### src/rtl/clock_division_detector_pkg.sv
// -----------------------------------------------------------------------------
// clock_division_detector_pkg
// Shared definitions for the clock division detector:
//   - FSM state encoding (IDLE / MEASURE / LOCKED / LOST)
//   - pmax_f      : longest representable period for a given code width/mode
//   - cnt_width_f : width of the period counter (must hold PMAX+1)
// -----------------------------------------------------------------------------
`timescale 1ns/1ps
package clock_division_detector_pkg;

  typedef logic [1:0] state_t;

  localparam state_t ST_IDLE    = 2'd0;
  localparam state_t ST_MEASURE = 2'd1;
  localparam state_t ST_LOCKED  = 2'd2;
  localparam state_t ST_LOST    = 2'd3;

  // Linear mode: P = code+1, so the largest code (2**w - 1) gives P = 2**w.
  // Power-of-two mode: P = 2**code, largest code (2**w - 1) gives 2**(2**w - 1).
  // Power-of-two mode is only meaningful for w <= 5 with a 32-bit result.
  function automatic int pmax_f(input int w, input int p2);
    if (p2 != 0) return 1 << ((1 << w) - 1);
    else         return 1 << w;
  endfunction

  // The counter saturates at PMAX+1, so it needs to represent PMAX+1.
  function automatic int cnt_width_f(input int w, input int p2);
    return $clog2(pmax_f(w, p2) + 2);
  endfunction

endpackage

### src/rtl/clock_division_detector_if.sv
// -----------------------------------------------------------------------------
// clock_division_detector_if
// Groups the measured signal and the detector's result/status outputs.
//   signal_in : divided clock being measured (source -> detector)
//   division  : recovered division code      (detector -> observer)
//   valid     : division is locked and current
//   error     : one-cycle pulse on an unrepresentable period
//   lost      : no rising edge within the timeout
// Modports: master = stimulus/observer side, slave = detector side.
// -----------------------------------------------------------------------------
`timescale 1ns/1ps
interface clock_division_detector_if #(
  parameter int DIVISION_WIDTH = 4
);
  logic                      signal_in;
  logic [DIVISION_WIDTH-1:0] division;
  logic                      valid;
  logic                      error;
  logic                      lost;

  modport master (output signal_in, input division, valid, error, lost);
  modport slave  (input signal_in, output division, valid, error, lost);
endinterface

### src/rtl/clock_division_detector_sync.sv
// -----------------------------------------------------------------------------
// clock_division_detector_sync
// STAGES-deep flop chain that brings an asynchronous input into the clock_in
// domain.
//   clock_in : destination clock
//   resetn   : asynchronous active-low reset, chain clears to 0
//   d        : asynchronous input
//   q        : synchronized output (STAGES cycles of latency)
// -----------------------------------------------------------------------------
`timescale 1ns/1ps
module clock_division_detector_sync #(
  parameter int STAGES = 2
) (
  input  logic clock_in,
  input  logic resetn,
  input  logic d,
  output logic q
);

  logic [STAGES-1:0] sync_q;
  logic [STAGES-1:0] sync_d;

  always_comb sync_d = {sync_q[STAGES-2:0], d};

  // NOTE: sequential state is updated with non-blocking assignments so every
  // flop samples the pre-edge value of its neighbour; blocking here would
  // collapse the chain into a single stage.
  always_ff @(posedge clock_in or negedge resetn) begin
    if (!resetn) sync_q <= '0;
    else         sync_q <= sync_d;
  end

  assign q = sync_q[STAGES-1];

endmodule

### src/rtl/clock_division_detector.sv
// -----------------------------------------------------------------------------
// clock_division_detector
// Measures the period of a slow periodic signal in clock_in cycles between its
// rising edges and reports the division code that would reproduce it.
//   clock_in : reference clock, all logic on posedge
//   resetn   : asynchronous active-low reset
//   bus      : slave side of clock_division_detector_if
//              (signal_in in; division, valid, error, lost out)
// -----------------------------------------------------------------------------
`timescale 1ns/1ps
module clock_division_detector
  import clock_division_detector_pkg::*;
#(
  parameter int DIVISION_WIDTH = 4,
  parameter int POWER_OF_TWO   = 0,
  parameter int STAGES         = 2,
  parameter int LOCK_COUNT     = 2
) (
  input  logic                     clock_in,
  input  logic                     resetn,
  clock_division_detector_if.slave bus
);

  localparam int DW   = DIVISION_WIDTH;
  localparam int PMAX = pmax_f(DIVISION_WIDTH, POWER_OF_TWO);
  localparam int CW   = cnt_width_f(DIVISION_WIDTH, POWER_OF_TWO);
  localparam int LW   = $clog2(LOCK_COUNT + 1);

  localparam logic [CW-1:0] P_ONE  = CW'(1);
  localparam logic [CW-1:0] P_TWO  = CW'(2);
  localparam logic [CW-1:0] P_MAX  = CW'(PMAX);
  localparam logic [CW-1:0] P_SAT  = CW'(PMAX + 1);
  localparam logic [LW-1:0] L_LOCK = LW'(LOCK_COUNT);

  // ---------------------------------------------------------------------------
  // Synchronizer and rising-edge detect
  // ---------------------------------------------------------------------------
  logic sig_sync;
  logic sig_dly_q, sig_dly_d;
  logic rise;

  clock_division_detector_sync #(.STAGES(STAGES)) u_sync (
    .clock_in (clock_in),
    .resetn   (resetn),
    .d        (bus.signal_in),
    .q        (sig_sync)
  );

  assign sig_dly_d = sig_sync;
  assign rise      = sig_sync & ~sig_dly_q;

  // ---------------------------------------------------------------------------
  // State
  // ---------------------------------------------------------------------------
  state_t          state_q,    state_d;
  logic [CW-1:0]   period_q,   period_d;   // cycles since last edge
  logic [CW-1:0]   prev_q,     prev_d;     // last accepted period (0 = none)
  logic [LW-1:0]   lock_q,     lock_d;
  logic [DW-1:0]   division_q, division_d;
  logic            valid_q,    valid_d;
  logic            error_q,    error_d;
  logic            lost_q,     lost_d;

  // ---------------------------------------------------------------------------
  // Code conversion of the period that just ended (period_q at an edge)
  // ---------------------------------------------------------------------------
  logic          code_ok;
  logic [DW-1:0] code;

  // NOTE: every variable assigned in an always_comb gets a default at the top
  // so no path leaves it unassigned, which would otherwise infer a latch.
  always_comb begin
    code_ok = 1'b0;
    code    = '0;
    if (POWER_OF_TWO != 0) begin
      // One-hot check plus priority encode: the highest set bit is log2(P).
      code_ok = (period_q >= P_TWO) && (period_q <= P_MAX) &&
                ((period_q & (period_q - P_ONE)) == '0);
      for (int i = 0; i < CW; i++) begin
        if (period_q[i]) code = DW'(i);
      end
    end else begin
      code_ok = (period_q >= P_TWO) && (period_q <= P_MAX);
      code    = DW'(period_q - P_ONE);
    end
  end

  // ---------------------------------------------------------------------------
  // Period counter, lock tracking and FSM
  // ---------------------------------------------------------------------------
  logic [LW-1:0] lock_nxt;

  always_comb begin
    state_d    = state_q;
    prev_d     = prev_q;
    lock_d     = lock_q;
    division_d = division_q;
    valid_d    = valid_q;
    error_d    = 1'b0;
    lost_d     = lost_q;
    lock_nxt   = '0;

    if (rise)                period_d = P_ONE;
    else if (period_q == P_SAT) period_d = period_q;
    else                     period_d = period_q + P_ONE;

    if (rise) begin
      if (state_q == ST_IDLE) begin
        // First edge only starts the measurement; no period exists yet.
        state_d = ST_MEASURE;
        lock_d  = '0;
        prev_d  = '0;
      end else begin
        lost_d = 1'b0;
        if (!code_ok) begin
          // Also covers the first edge after LOST: the counter is saturated,
          // so that period is always rejected and measurement restarts.
          state_d = ST_MEASURE;
          error_d = 1'b1;
          valid_d = 1'b0;
          lock_d  = '0;
          prev_d  = '0;
        end else if (state_q == ST_LOCKED) begin
          if (period_q != prev_q) begin
            // Division keeps the last locked value while re-measuring.
            state_d = ST_MEASURE;
            valid_d = 1'b0;
            lock_d  = LW'(1);
            prev_d  = period_q;
          end
        end else begin
          lock_nxt = (period_q == prev_q) ? lock_q + LW'(1) : LW'(1);
          state_d  = ST_MEASURE;
          prev_d   = period_q;
          lock_d   = lock_nxt;
          if (lock_nxt >= L_LOCK) begin
            state_d    = ST_LOCKED;
            division_d = code;
            valid_d    = 1'b1;
          end
        end
      end
    end else if (period_q == P_SAT && state_q != ST_LOST) begin
      // Timeout only when no edge arrives this cycle; a coincident edge wins.
      state_d = ST_LOST;
      lost_d  = 1'b1;
      valid_d = 1'b0;
    end
  end

  always_ff @(posedge clock_in or negedge resetn) begin
    if (!resetn) begin
      sig_dly_q  <= 1'b0;
      state_q    <= ST_IDLE;
      period_q   <= '0;
      prev_q     <= '0;
      lock_q     <= '0;
      division_q <= '0;
      valid_q    <= 1'b0;
      error_q    <= 1'b0;
      lost_q     <= 1'b0;
    end else begin
      sig_dly_q  <= sig_dly_d;
      state_q    <= state_d;
      period_q   <= period_d;
      prev_q     <= prev_d;
      lock_q     <= lock_d;
      division_q <= division_d;
      valid_q    <= valid_d;
      error_q    <= error_d;
      lost_q     <= lost_d;
    end
  end

  assign bus.division = division_q;
  assign bus.valid    = valid_q;
  assign bus.error    = error_q;
  assign bus.lost     = lost_q;

endmodule
### src/flat_wrapper.sv
// flat-port wrapper written by rule: the top's interface ports become plain ports
module clock_division_detector_flat import clock_division_detector_pkg::*;
#(
  parameter int DIVISION_WIDTH = 4,
  parameter int POWER_OF_TWO   = 0,
  parameter int STAGES         = 2,
  parameter int LOCK_COUNT     = 2
)
  (clock_in, resetn, bus_signal_in, bus_division, bus_valid, bus_error, bus_lost);
  clock_division_detector_if #(.DIVISION_WIDTH(DIVISION_WIDTH)) bus_i ();
  input  logic clock_in;
  input  logic resetn;
  input wire logic [$bits(bus_i.signal_in)-1:0] bus_signal_in;
  output wire logic [$bits(bus_i.division)-1:0] bus_division;
  output wire logic [$bits(bus_i.valid)-1:0] bus_valid;
  output wire logic [$bits(bus_i.error)-1:0] bus_error;
  output wire logic [$bits(bus_i.lost)-1:0] bus_lost;
  assign bus_i.signal_in = bus_signal_in;
  assign bus_division = bus_i.division;
  assign bus_valid = bus_i.valid;
  assign bus_error = bus_i.error;
  assign bus_lost = bus_i.lost;
  clock_division_detector #(.DIVISION_WIDTH(DIVISION_WIDTH), .POWER_OF_TWO(POWER_OF_TWO), .STAGES(STAGES), .LOCK_COUNT(LOCK_COUNT)) u_core (.clock_in(clock_in), .resetn(resetn), .bus(bus_i));
endmodule
### config.mk
export PLATFORM = asap7
export DESIGN_NAME = clock_division_detector_flat
export DESIGN_NICKNAME = d
export VERILOG_FILES = /design/src/rtl/clock_division_detector_pkg.sv /design/src/rtl/clock_division_detector_if.sv /design/src/rtl/clock_division_detector_sync.sv /design/src/rtl/clock_division_detector.sv /design/src/flat_wrapper.sv
export SDC_FILE = /design/constraint.sdc
export NUM_CORES = 1
export LEC_CHECK = 0
export ABC_AREA = 0
export BUFFER_PORTS_ARGS = -buffer_cell BUFx4_ASAP7_75t_R
export CAP_MARGIN = 40
export CORE_MARGIN = 1
export CORE_UTILIZATION = 45
export CORNER = BC
export DETAILED_ROUTE_END_ITERATION = 16
export PLACE_DENSITY = 0.68
export SETUP_SLACK_MARGIN = 15.0
export SLEW_MARGIN = 25
export SYNTH_ARGS = -nofsm -noshare
export SYNTH_HDL_FRONTEND = slang
export SYNTH_SLANG_ARGS = --single-unit
### constraint.sdc
# times in ps, capacitances in fF
create_clock -name clock_in -period 335 [get_ports clock_in]
set_input_delay 33.5 -clock clock_in [delete_from_list [all_inputs] [get_ports clock_in]]
set_output_delay 33.5 -clock clock_in [all_outputs]
set_load 0.5 [all_outputs]
==> impl_results.md, run 1 <==
* Die area at 74.9 sq um
* Remaining DRCs at 0
* PortBufs at 9
* Reg2Reg Depth at 5
* Die Height at 8.65 um
* Routed via count at 1203
* Endpoint, Worst Hold: u_core.u_sync.sync_q[0]
* Relative slew slack at 73.7%
* Crit Path Max Fanout at 11
* R2R Path End: u_core.prev_q[0]
* Sink Count at 24
* Ys async rst share at 100%
* Clock Latency Late Sink at 37 ps
* Synth top area cells: DFFASRHQNx1, OR3x1, AND3x1
* # IOs at 10
* Final Wtd Congestion at 0.489
* CTS clk-pin slew, worst paths at 30 ps
* Finished Core Util at 53.4%
* Sequential fraction of the synthesis area at 45.7%
* Detailed Route Iter0 Violations at 13
* Mean Syn Cell Area at 0.156 sq um
* PnR worst setup slack at 103 ps
* Worst r2r src: u_core.period_q[0]
* Pwr Total at 0.000476 W
* CTS buffer count at 3
* Synth area leader: DFFASRHQNx1
* RSZ-0062 raised after global routing: no
* Die Wd at 8.65 um
* Synth Cell Area at 19.9 sq um
* Worst hold path depth at 2
* Vias per cell at 5.81
* H-tree depth at 1
* Area growth from synthesis to layout at 14.4%
* Final period utilization at 69.2%
* Outcome: completed
* Pre-CTS setup slack at 110 ps
* Fmax at 4320 MHz
* Netlist cell types at 35
* Startpoint class of the critical path: flop
* Gr ovfl total at 0
* Max Cap Viol at 0
* Clock skew at 3.71 ps
* Fillers at 231
* Row count at 24
* Ys Warns at 1
* Hold wc startpoint: bus_signal_in
* Largest net degree at the start of global routing at 25
* # diodes at 0
* Endpoint class of the critical path: flop
* Tot GR Track Use at 5.38%
* Fin nets at 163
* Root Driver: BUFx2
* PD cells at 20900 nW/um^2
* Antenna viol nets, final at 0
* Fraction of layout cells with a size suffix above 1 at 27.7%
* CTS tree: done
* Critical Path RT at 359 ps
* # setup viols final at 0
* Max-slew violation count at 0
* Leak at 11.4 nW
* WS Path Type: flop to flop
* Detailed Routing Iterations Pass 1 at 2
* # resized after CTS at 0
* Starting density of the core at 46.7%
* Setup TNS at 0 ps
* Longest Clk Path Bufs at 2
* VDD IR max at 3.14 mV
* Post-DP HPWL at 242 um
* Hold Vio Cnt, Final at 0
* Reg-to-reg slack, setup at 103 ps
* Wire per inst at 1.48 um
* Synth Instances at 128
* Worst hold path class: input pin to flop
* First-pass GRT wire length at 511 um
* Drt total wl at 306 um
* Worst slew pin tran at 84.3 ps
* Main synth FF type: DFFASRHQNx1
* Arrival time at the worst endpoint at 255 ps
* Post-synth top area share at 45.7%
* Seq cells post-synth at 24
* Minimum clock period at 232 ps
* Vias in the first global route at 1139
* Core region area at 42.7 sq um
[worst max-delay path, stage by stage (launching register included)]
cell and delay, ps:
DFFASRHQNx1 72, XNOR2x2 35, AND5x2 26, OA211x2 38, NOR2x2 23, OA21x2 22
[Yosys cell counts, drive strengths merged (3+ instances only)]
cell type / count
BUF: 7
INV: 15
AND4: 3
AND2: 7
DFFASRHQN: 24
NAND2: 8
OA21: 3
OR3: 12
OAI21: 6
AND3: 8
AO21: 5
XNOR2: 8
OA211: 4
AND5: 3
[kinds of logic (layout without fill, tap and decap cells)]
family / Yosys count / count (layout) / share of synthesized area, %
and+or+nand+nor: 48 / 48 / 24.5
other: 1 / 24 / 0.220
AOI/OAI and AO/OA: 23 / 23 / 13.0
DFF: 24 / 24 / 45.7
buffers and inverters: 22 / 30 / 8.27
xor gates and xnor gates: 10 / 10 / 8.35
[layout by cell type, fill, tap and decap left out, types with 5 or more instances in the layout]
cell type / count
DFFASRHQNx1: 24
TIEHIx1: 24
BUFx2: 5
INVx1: 15
AND3x1: 8
OR3x1: 9
AND2x2: 7
OAI21x1: 6
BUFx4: 9
NAND2x1: 8
[sequential cells by signal, summed over array words and instances, names as in the netlist]
signal / flops
u_core.prev_q: 5
u_core.bus.lost: 1
u_core.period_q: 5
u_core.lock_q: 2
u_core.u_sync.sync_q: 2
u_core.bus.division: 4
u_core.sig_dly_q: 1
u_core.bus.valid: 1
u_core.bus.error: 1
u_core.state_q: 2
[final cells by class]
type,count,area [sq um],area share (%)
Multi-Input combinational cell,81,9.13,40.1
Sequential cell,24,9.10,39.9
Tap cell,48,1.40,6.14
Timing Repair Buffer,11,1.06,4.67
Tie cell,24,1.05,4.61
Inverter,15,0.656,2.88
Clock buffer,4,0.394,1.73
[worst max-delay path by stage]
| stage | startpoint | to | slack [ps] | cells after the start |
|---|---|---|---|---|
| after floorplan | u_core.period_q[1] | u_core.prev_q[0] | 139 | 7 |
| after global placement | u_core.period_q[0] | u_core.prev_q[0] | 114 | 5 |
| after detailed placement | u_core.period_q[0] | u_core.prev_q[0] | 110 | 5 |
| after CTS | u_core.period_q[0] | u_core.prev_q[0] | 105 | 5 |
| after global routing | u_core.period_q[0] | u_core.prev_q[0] | 98 | 5 |
| final | u_core.period_q[0] | u_core.prev_q[0] | 103 | 5 |
[per-layer routing]
metal	routed length, um	track usage (%)	up-vias
M5	8	1.94	0
M3	163	11.2	40
M6	0	0	0
M4	15	1.63	11
M7	0	0	-
M2	118	11.4	688
M1	-	-	464
[metrics by stage]
step | cell area [sq um] | hold WS (ps) | instances
2_1_floorplan | 20.9 | 16.6 | 151
3_3_place_gp | 22.2 | 31.3 | 201
3_5_place_dp | 22.2 | 31.3 | 201
4_1_cts | 22.7 | 0.183 | 206
5_1_grt | 22.8 | 6.22 | 207
6_report | 22.8 | 9.37 | 207
[timing repair]
| item | in CTS | in global routing |
|---|---|---|
| hold buffers | 1 | 1 |
| setup buffers | 0 | 0 |
| endpoints found under the hold margin | 1 | 18 |
[where the power goes]
part,leakage (nW),internal (W),switching [W]
Combinational,8.42,0.000136,0.0000939
Sequential,2.66,0.000138,0.0000506
Clock,0.283,0.0000257,0.0000321
Total,11.4,0.000300,0.000177
Note: power is estimated with default switching activity, not from simulation.
==> run 2: changes to the inputs <==
- PLACE_DENSITY: 0.68 -> 0.71
- clock period: 335 -> 210 ps (I/O delays scaled with it)
==> run 2 against run 1 <==
Compared with the run above: setup slack worse by 87 ps; worst hold slack better by 0.68 ps; sequential cell count unchanged; sequential power grew 42%; cell count grew 8.2%; maximum frequency rose by 20%; via count increased by 7.0%; combinational power is 120% higher; count of clock-buffer cells in the layout down 1; wire length up 9.5%; clock skew is 1.0 ps lower; clock power is 20% higher; largest cell class unchanged; largest power group unchanged; highest routed layer unchanged.
==> impl_results.md, run 2 (synthesis results as in run 1) <==
* Outcome: completed (unchanged)
* Vias in the first global route at 1186 (was 1139)
* Area growth from synthesis to layout at 24.0% (was 14.4%)
* Clock Latency Late Sink at 36 ps (was 37 ps)
* Routed wl M4 at 22 um (was 15 um)
* Max Cap Viol at 0 (unchanged)
* Row count at 24 (unchanged)
* Final Wtd Congestion at 0.502 (was 0.489)
* # IOs at 10 (unchanged)
* Critical Path RT at 233 ps (was 359 ps)
* Longest Clk Path Bufs at 2 (unchanged)
* Hold Vio Cnt, Final at 0 (unchanged)
* RSZ-0062 raised after global routing: yes (was no)
* Detailed Routing Iterations Pass 1 at 2 (unchanged)
* First-pass GRT wire length at 550 um (was 511 um)
* Antenna viol nets, final at 0 (unchanged)
* Gr ovfl total at 0 (unchanged)
* Max-slew violation count at 0 (unchanged)
* Final period utilization at 92.0% (was 69.2%)
* M2 wire length at 124 um (was 118 um)
* Pwr Total at 0.000838 W (was 0.000476 W)
* Relative slew slack at 67.9% (was 73.7%)
* Minimum clock period at 193 ps (was 232 ps)
* WL M3 at 179 um (was 163 um)
* Drt total wl at 335 um (was 306 um)
* Fin nets at 181 (was 163)
* Largest net degree at the start of global routing at 25 (unchanged)
* H-tree depth at 1 (unchanged)
* VDD IR max at 5.46 mV (was 3.14 mV)
* Commonest cells after routing, fill and taps aside: DFFASRHQNx1, TIEHIx1, INVx1 (unchanged)
* WS Path Type: flop to flop (unchanged)
* Fraction of layout cells with a size suffix above 1 at 35.8% (was 27.7%)
* Leak at 13.2 nW (was 11.4 nW)
* # diodes at 0 (unchanged)
* Arrival time at the worst endpoint at 216 ps (was 255 ps)
* Wire per inst at 1.50 um (was 1.48 um)
* CTS tree: done (unchanged)
* Post-DP HPWL at 242 um (about the same)
* CTS buffer count at 3 (unchanged)
* Die Wd at 8.65 um (unchanged)
* PD cells at 33900 nW/um^2 (was 20900 nW/um^2)
* Vias per cell at 5.75 (was 5.81)
* Root Driver: BUFx2 (unchanged)
* Detailed Route Iter0 Violations at 41 (was 13)
* Routed via count at 1287 (was 1203)
* Remaining DRCs at 0 (unchanged)
* Core region area at 42.7 sq um (unchanged)
* Clock skew at 2.67 ps (was 3.71 ps)
* Starting density of the core at 46.7% (unchanged)
* Setup TNS at 0 ps (unchanged)
* Tot GR Track Use at 5.72% (was 5.38%)
* Sink Count at 24 (unchanged)
* Fmax at 5180 MHz (was 4320 MHz)
* Hold_ws at 10.0 ps (was 9.37 ps)
* Startpoint class of the critical path: flop (unchanged)
* Worst hold path class: input pin to flop (unchanged)
* Die Height at 8.65 um (unchanged)
* PortBufs at 9 (unchanged)
* Worst slew pin tran at 103 ps (was 84.3 ps)
* CTS clk-pin slew, worst paths at 28 ps (was 30 ps)
* Crit Path Max Fanout at 8 (was 11)
* Endpoint class of the critical path: flop (unchanged)
* # setup viols final at 0 (unchanged)
* Die area at 74.9 sq um (unchanged)
[run 2: cell types whose count changed in the layout (fill, tap and decap cells not counted), sizes merged]
cell,change
BUF,+16
NOR2,+1
[run 2: per-layer routing]
metal | share of wire, % | vias to the layer above | track usage (%)
M1 | - | 499 | -
M2 | 37 | 719 | 12.2
M3 | 53 | 59 | 12.1
M4 | 6.6 | 10 | 1.47
M5 | 2.1 | 0 | 1.94
M6 | 0 | 0 | 0
M7 | 0 | - | 0
[run 2: what timing repair did]
item / 4_1_cts / 5_1_grt
gates cloned: 1 / 0
endpoints found under the hold margin: 25 / 11
setup endpoints to repair: 10 / 9
setup buffers: 4 / 4
gates resized for setup: 2 / 4
pin swaps: 1 / 7
hold buffers: 3 / 1
[run 2: metrics by stage]
| step | instance area, sq um | instances | worst slack [ps] | utilization [%] |
|---|---|---|---|---|
| 6_report | 24.7 | 224 | 16.8 | 57.9 |
| 2_1_floorplan | 21.0 | 151 | 14.9 | - |
| 4_1_cts | 23.9 | 219 | 14.4 | 56.0 |
| 3_5_place_dp | 22.9 | 208 | 9.64 | 53.6 |
| 3_3_place_gp | 22.9 | 208 | 12.2 | 53.6 |
| 5_1_grt | 24.7 | 224 | 14.0 | 57.9 |
[run 2: worst paths after layout]
kind	cells past startpoint	to	startpoint	slack, ps
worst max-delay path	6	u_core.state_q[1]	u_core.period_q[1]	17
worst min register to register	1	u_core.u_sync.sync_q[1]	u_core.u_sync.sync_q[0]	32
worst min-delay path	3	u_core.u_sync.sync_q[0]	bus_signal_in	10
max in group asynchronous	3	u_core.period_q[1]	resetn	184
worst max register to register	6	u_core.state_q[1]	u_core.period_q[1]	17
min in group asynchronous	3	u_core.state_q[1]	resetn	10
[run 2: cell type report]
type | instances | area (sq um)
fill | 219 | 18.0
multi-input combinational | 82 | 9.64
sequential | 24 | 9.10
timing repair buffer | 28 | 2.64
tap | 48 | 1.40
tie | 24 | 1.05
inverter | 15 | 0.656
clock buffer | 3 | 0.219
[run 2: worst max-delay path, stage by stage (launching register included)]
cell and delay, ps:
DFFASRHQNx1 47, BUFx3 17, XNOR2x1 17, AND5x2 27, OA211x2 34, NOR2x2 19
AOI22x1 16
[run 2: power breakdown]
| group | switching (W) | internal, W |
|---|---|---|
| clock network | 0.0000497 | 0.0000197 |
| logic | 0.000213 | 0.000287 |
| registers | 0.0000482 | 0.000220 |
| total | 0.000311 | 0.000527 |
==> run 3: changes to the inputs <==
- PLACE_DENSITY: 0.71 -> 0.68
- clock period: 210 -> 250 ps (I/O delays scaled with it)
==> run 3 against run 2 <==
Compared with the run above: design area shrank 7.1%; cell count down 6.3%; clock skew up 0.36 ps; first-iteration DRC count increased by 12%; setup slack improved by 17 ps; maximum frequency shrank 11%; core utilization down 4.1 points; global-route usage is 0.27 points lower; register-to-register slack improved by 17 ps; sequential power fell by 12%; largest cell class unchanged; highest routed layer unchanged.
==> impl_results.md, run 3 (synthesis results as in run 1) <==
* Reg2Reg Depth at 5 (was 6)
* Largest net degree at the start of global routing at 25 (unchanged)
* Clock share of power at 9.2% (was 8.3%)
* PnR worst setup slack at 33.8 ps (was 16.8 ps)
* Core region area at 42.7 sq um (unchanged)
* CTS clk-pin slew, worst paths at 28 ps (about the same)
* Clock skew at 3.03 ps (was 2.67 ps)
* Post-DP HPWL at 235 um (was 242 um)
* R2R Path End: u_core.state_q[1] (unchanged)
* CTS buffer count at 3 (unchanged)
* Crit Path Max Fanout at 9 (was 8)
* VDD IR max at 4.13 mV (was 5.46 mV)
* Sink Count at 24 (unchanged)
* Worst hold path class: input pin to async pin (was input pin to flop)
* PortBufs at 9 (unchanged)
* # diodes at 0 (unchanged)
* Pre-CTS setup slack at 41.0 ps (was 9.64 ps)
* M2 wire length at 124 um (unchanged)
* P_sw at 0.000238 W (was 0.000311 W)
* WS Path Type: flop to flop (unchanged)
* Hold Vio Cnt, Final at 0 (unchanged)
* Die Wd at 8.65 um (unchanged)
* Vias in the first global route at 1176 (was 1186)
* Starting density of the core at 46.7% (unchanged)
* Tot GR Track Use at 5.45% (was 5.72%)
* RSZ-0062 raised after global routing: no (was yes)
* Gr ovfl total at 0 (unchanged)
* Max-slew violation count at 0 (unchanged)
* Endpoint class of the critical path: flop (unchanged)
* Antenna viol nets, final at 0 (unchanged)
* Sw frac at 37.8% (was 37.1%)
* PD cells at 27500 nW/um^2 (was 33900 nW/um^2)
* Drt total wl at 309 um (was 335 um)
* Reg-to-reg slack, setup at 34 ps (was 17 ps)
* Register share of total power at 37.6% (was 32.0%)
* CTS tree: done (unchanged)
* Arrival time at the worst endpoint at 238 ps (was 216 ps)
* Detailed Route Iter0 Violations at 46 (was 41)
* Worst r2r src: u_core.period_q[4] (was u_core.period_q[1])
* Longest Clk Path Bufs at 2 (unchanged)
* Clock Latency Late Sink at 35 ps (was 36 ps)
* Max Cap Viol at 0 (unchanged)
* Die Height at 8.65 um (unchanged)
* First-pass GRT wire length at 530 um (was 550 um)
* Final period utilization at 86.5% (was 92.0%)
* Die area at 74.9 sq um (unchanged)
* Root Driver: BUFx2 (unchanged)
* Startpoint class of the critical path: flop (unchanged)
* Fillers at 220 (was 219)
* Worst slew pin tran at 86.0 ps (was 103 ps)
* Commonest cells after routing, fill and taps aside: DFFASRHQNx1, TIEHIx1, INVx1 (unchanged)
* Fmax at 4620 MHz (was 5180 MHz)
* Outcome: completed (unchanged)
* Internal at 0.000392 W (was 0.000527 W)
* Pwr Total at 0.000630 W (was 0.000838 W)
* Final Wtd Congestion at 0.489 (was 0.502)
* Setup TNS at 0 ps (unchanged)
* Critical Path RT at 272 ps (was 233 ps)
* WL M3 at 157 um (was 179 um)
* Minimum clock period at 216 ps (was 193 ps)
* Row count at 24 (unchanged)
* Area growth from synthesis to layout at 15.2% (was 24.0%)
* Post-CTS setup buffers at 0 (was 4)
* Detailed Routing Iterations Pass 1 at 3 (was 2)
* Wire per inst at 1.47 um (was 1.50 um)
* Routed via count at 1217 (was 1287)
* Routed wl M4 at 19 um (was 22 um)
* Remaining DRCs at 0 (unchanged)
* Vias per cell at 5.80 (was 5.75)
* Leak at 11.5 nW (was 13.2 nW)
* Hold-fix buffers, CTS at 2 (was 3)
* # IOs at 10 (unchanged)
* Fraction of layout cells with a size suffix above 1 at 29.0% (was 35.8%)
* # setup viols final at 0 (unchanged)
* Fin nets at 167 (was 181)
* Relative slew slack at 73.1% (was 67.9%)
* # resized after CTS at 0 (was 2)
* Comb power frac at 53.2% (was 59.7%)
* H-tree depth at 1 (unchanged)
-- run 3: changes by cell type in the layout (fill, tap and decap cells not counted) --
cell / before / now
BUFx3: 13 / 3
AND2x4: 1 / 0
AND2x2: 6 / 7
AND5x1: 1 / 2
NOR2x2: 2 / 1
NAND3x1: 0 / 1
AND5x2: 2 / 1
NAND3x2: 1 / 0
BUFx6f: 2 / 0
BUFx2: 7 / 6
-- run 3: power by group through the flow --
stage / Clock [W] / Combinational (W) / Sequential [W]
finish: 0.0000578 / 0.000336 / 0.000237
global route: 0.0000632 / 0.000350 / 0.000241
CTS: 0.0000593 / 0.000335 / 0.000237
detailed placement: 0 / 0.000333 / 0.000242
global placement: 0 / 0.000331 / 0.000241
floorplan: 0 / 0.000320 / 0.000221
-- run 3: area by class of cell --
class,count,area (sq um),area share (%)
timing repair buffer,15,1.40,6.10
sequential,24,9.10,39.6
multi-input combinational,81,9.13,39.8
clock buffer,3,0.219,0.953
tie,24,1.05,4.57
tap,48,1.40,6.10
inverter,15,0.656,2.86
-- run 3: how the worst max path moves through the flow --
stage	start	to	slack, ps	cells past startpoint
final	u_core.period_q[4]	u_core.state_q[1]	34	5
after detailed placement	u_core.period_q[3]	u_core.prev_q[0]	41	5
after global placement	u_core.period_q[3]	u_core.prev_q[0]	44	5
after global routing	u_core.period_q[4]	u_core.state_q[1]	29	5
after floorplan	u_core.period_q[1]	u_core.prev_q[0]	54	7
after CTS	u_core.period_q[3]	u_core.prev_q[0]	37	5
-- run 3: routing by layer --
layer	global-route usage [%]	share of wire, %	vias up
M7	0	0	-
M6	0	0	0
M5	1.82	2.3	0
M4	1.47	6.1	11
M3	10.9	51	50
M2	12.4	40	683
M1	-	-	473
-- run 3: per-stage QoR --
step                      hold WS, ps  cell area (sq um)  instances  utilization (%)
after global placement           30.9               22.5        204             52.7
after CTS                        1.05               22.9        209             53.6
after floorplan                  8.10               20.9        151                -
after detailed placement         31.1               22.5        204             52.7
final                            4.18               22.9        210             53.8
after global routing             2.88               22.9        210             53.8
-- run 3: worst max-delay path, stage by stage (launching register included) --
cell	delay, ps
DFFASRHQNx1	64
INVx1	26
AND5x1	36
OA211x2	32
NOR2x2	22
AOI22x1	19
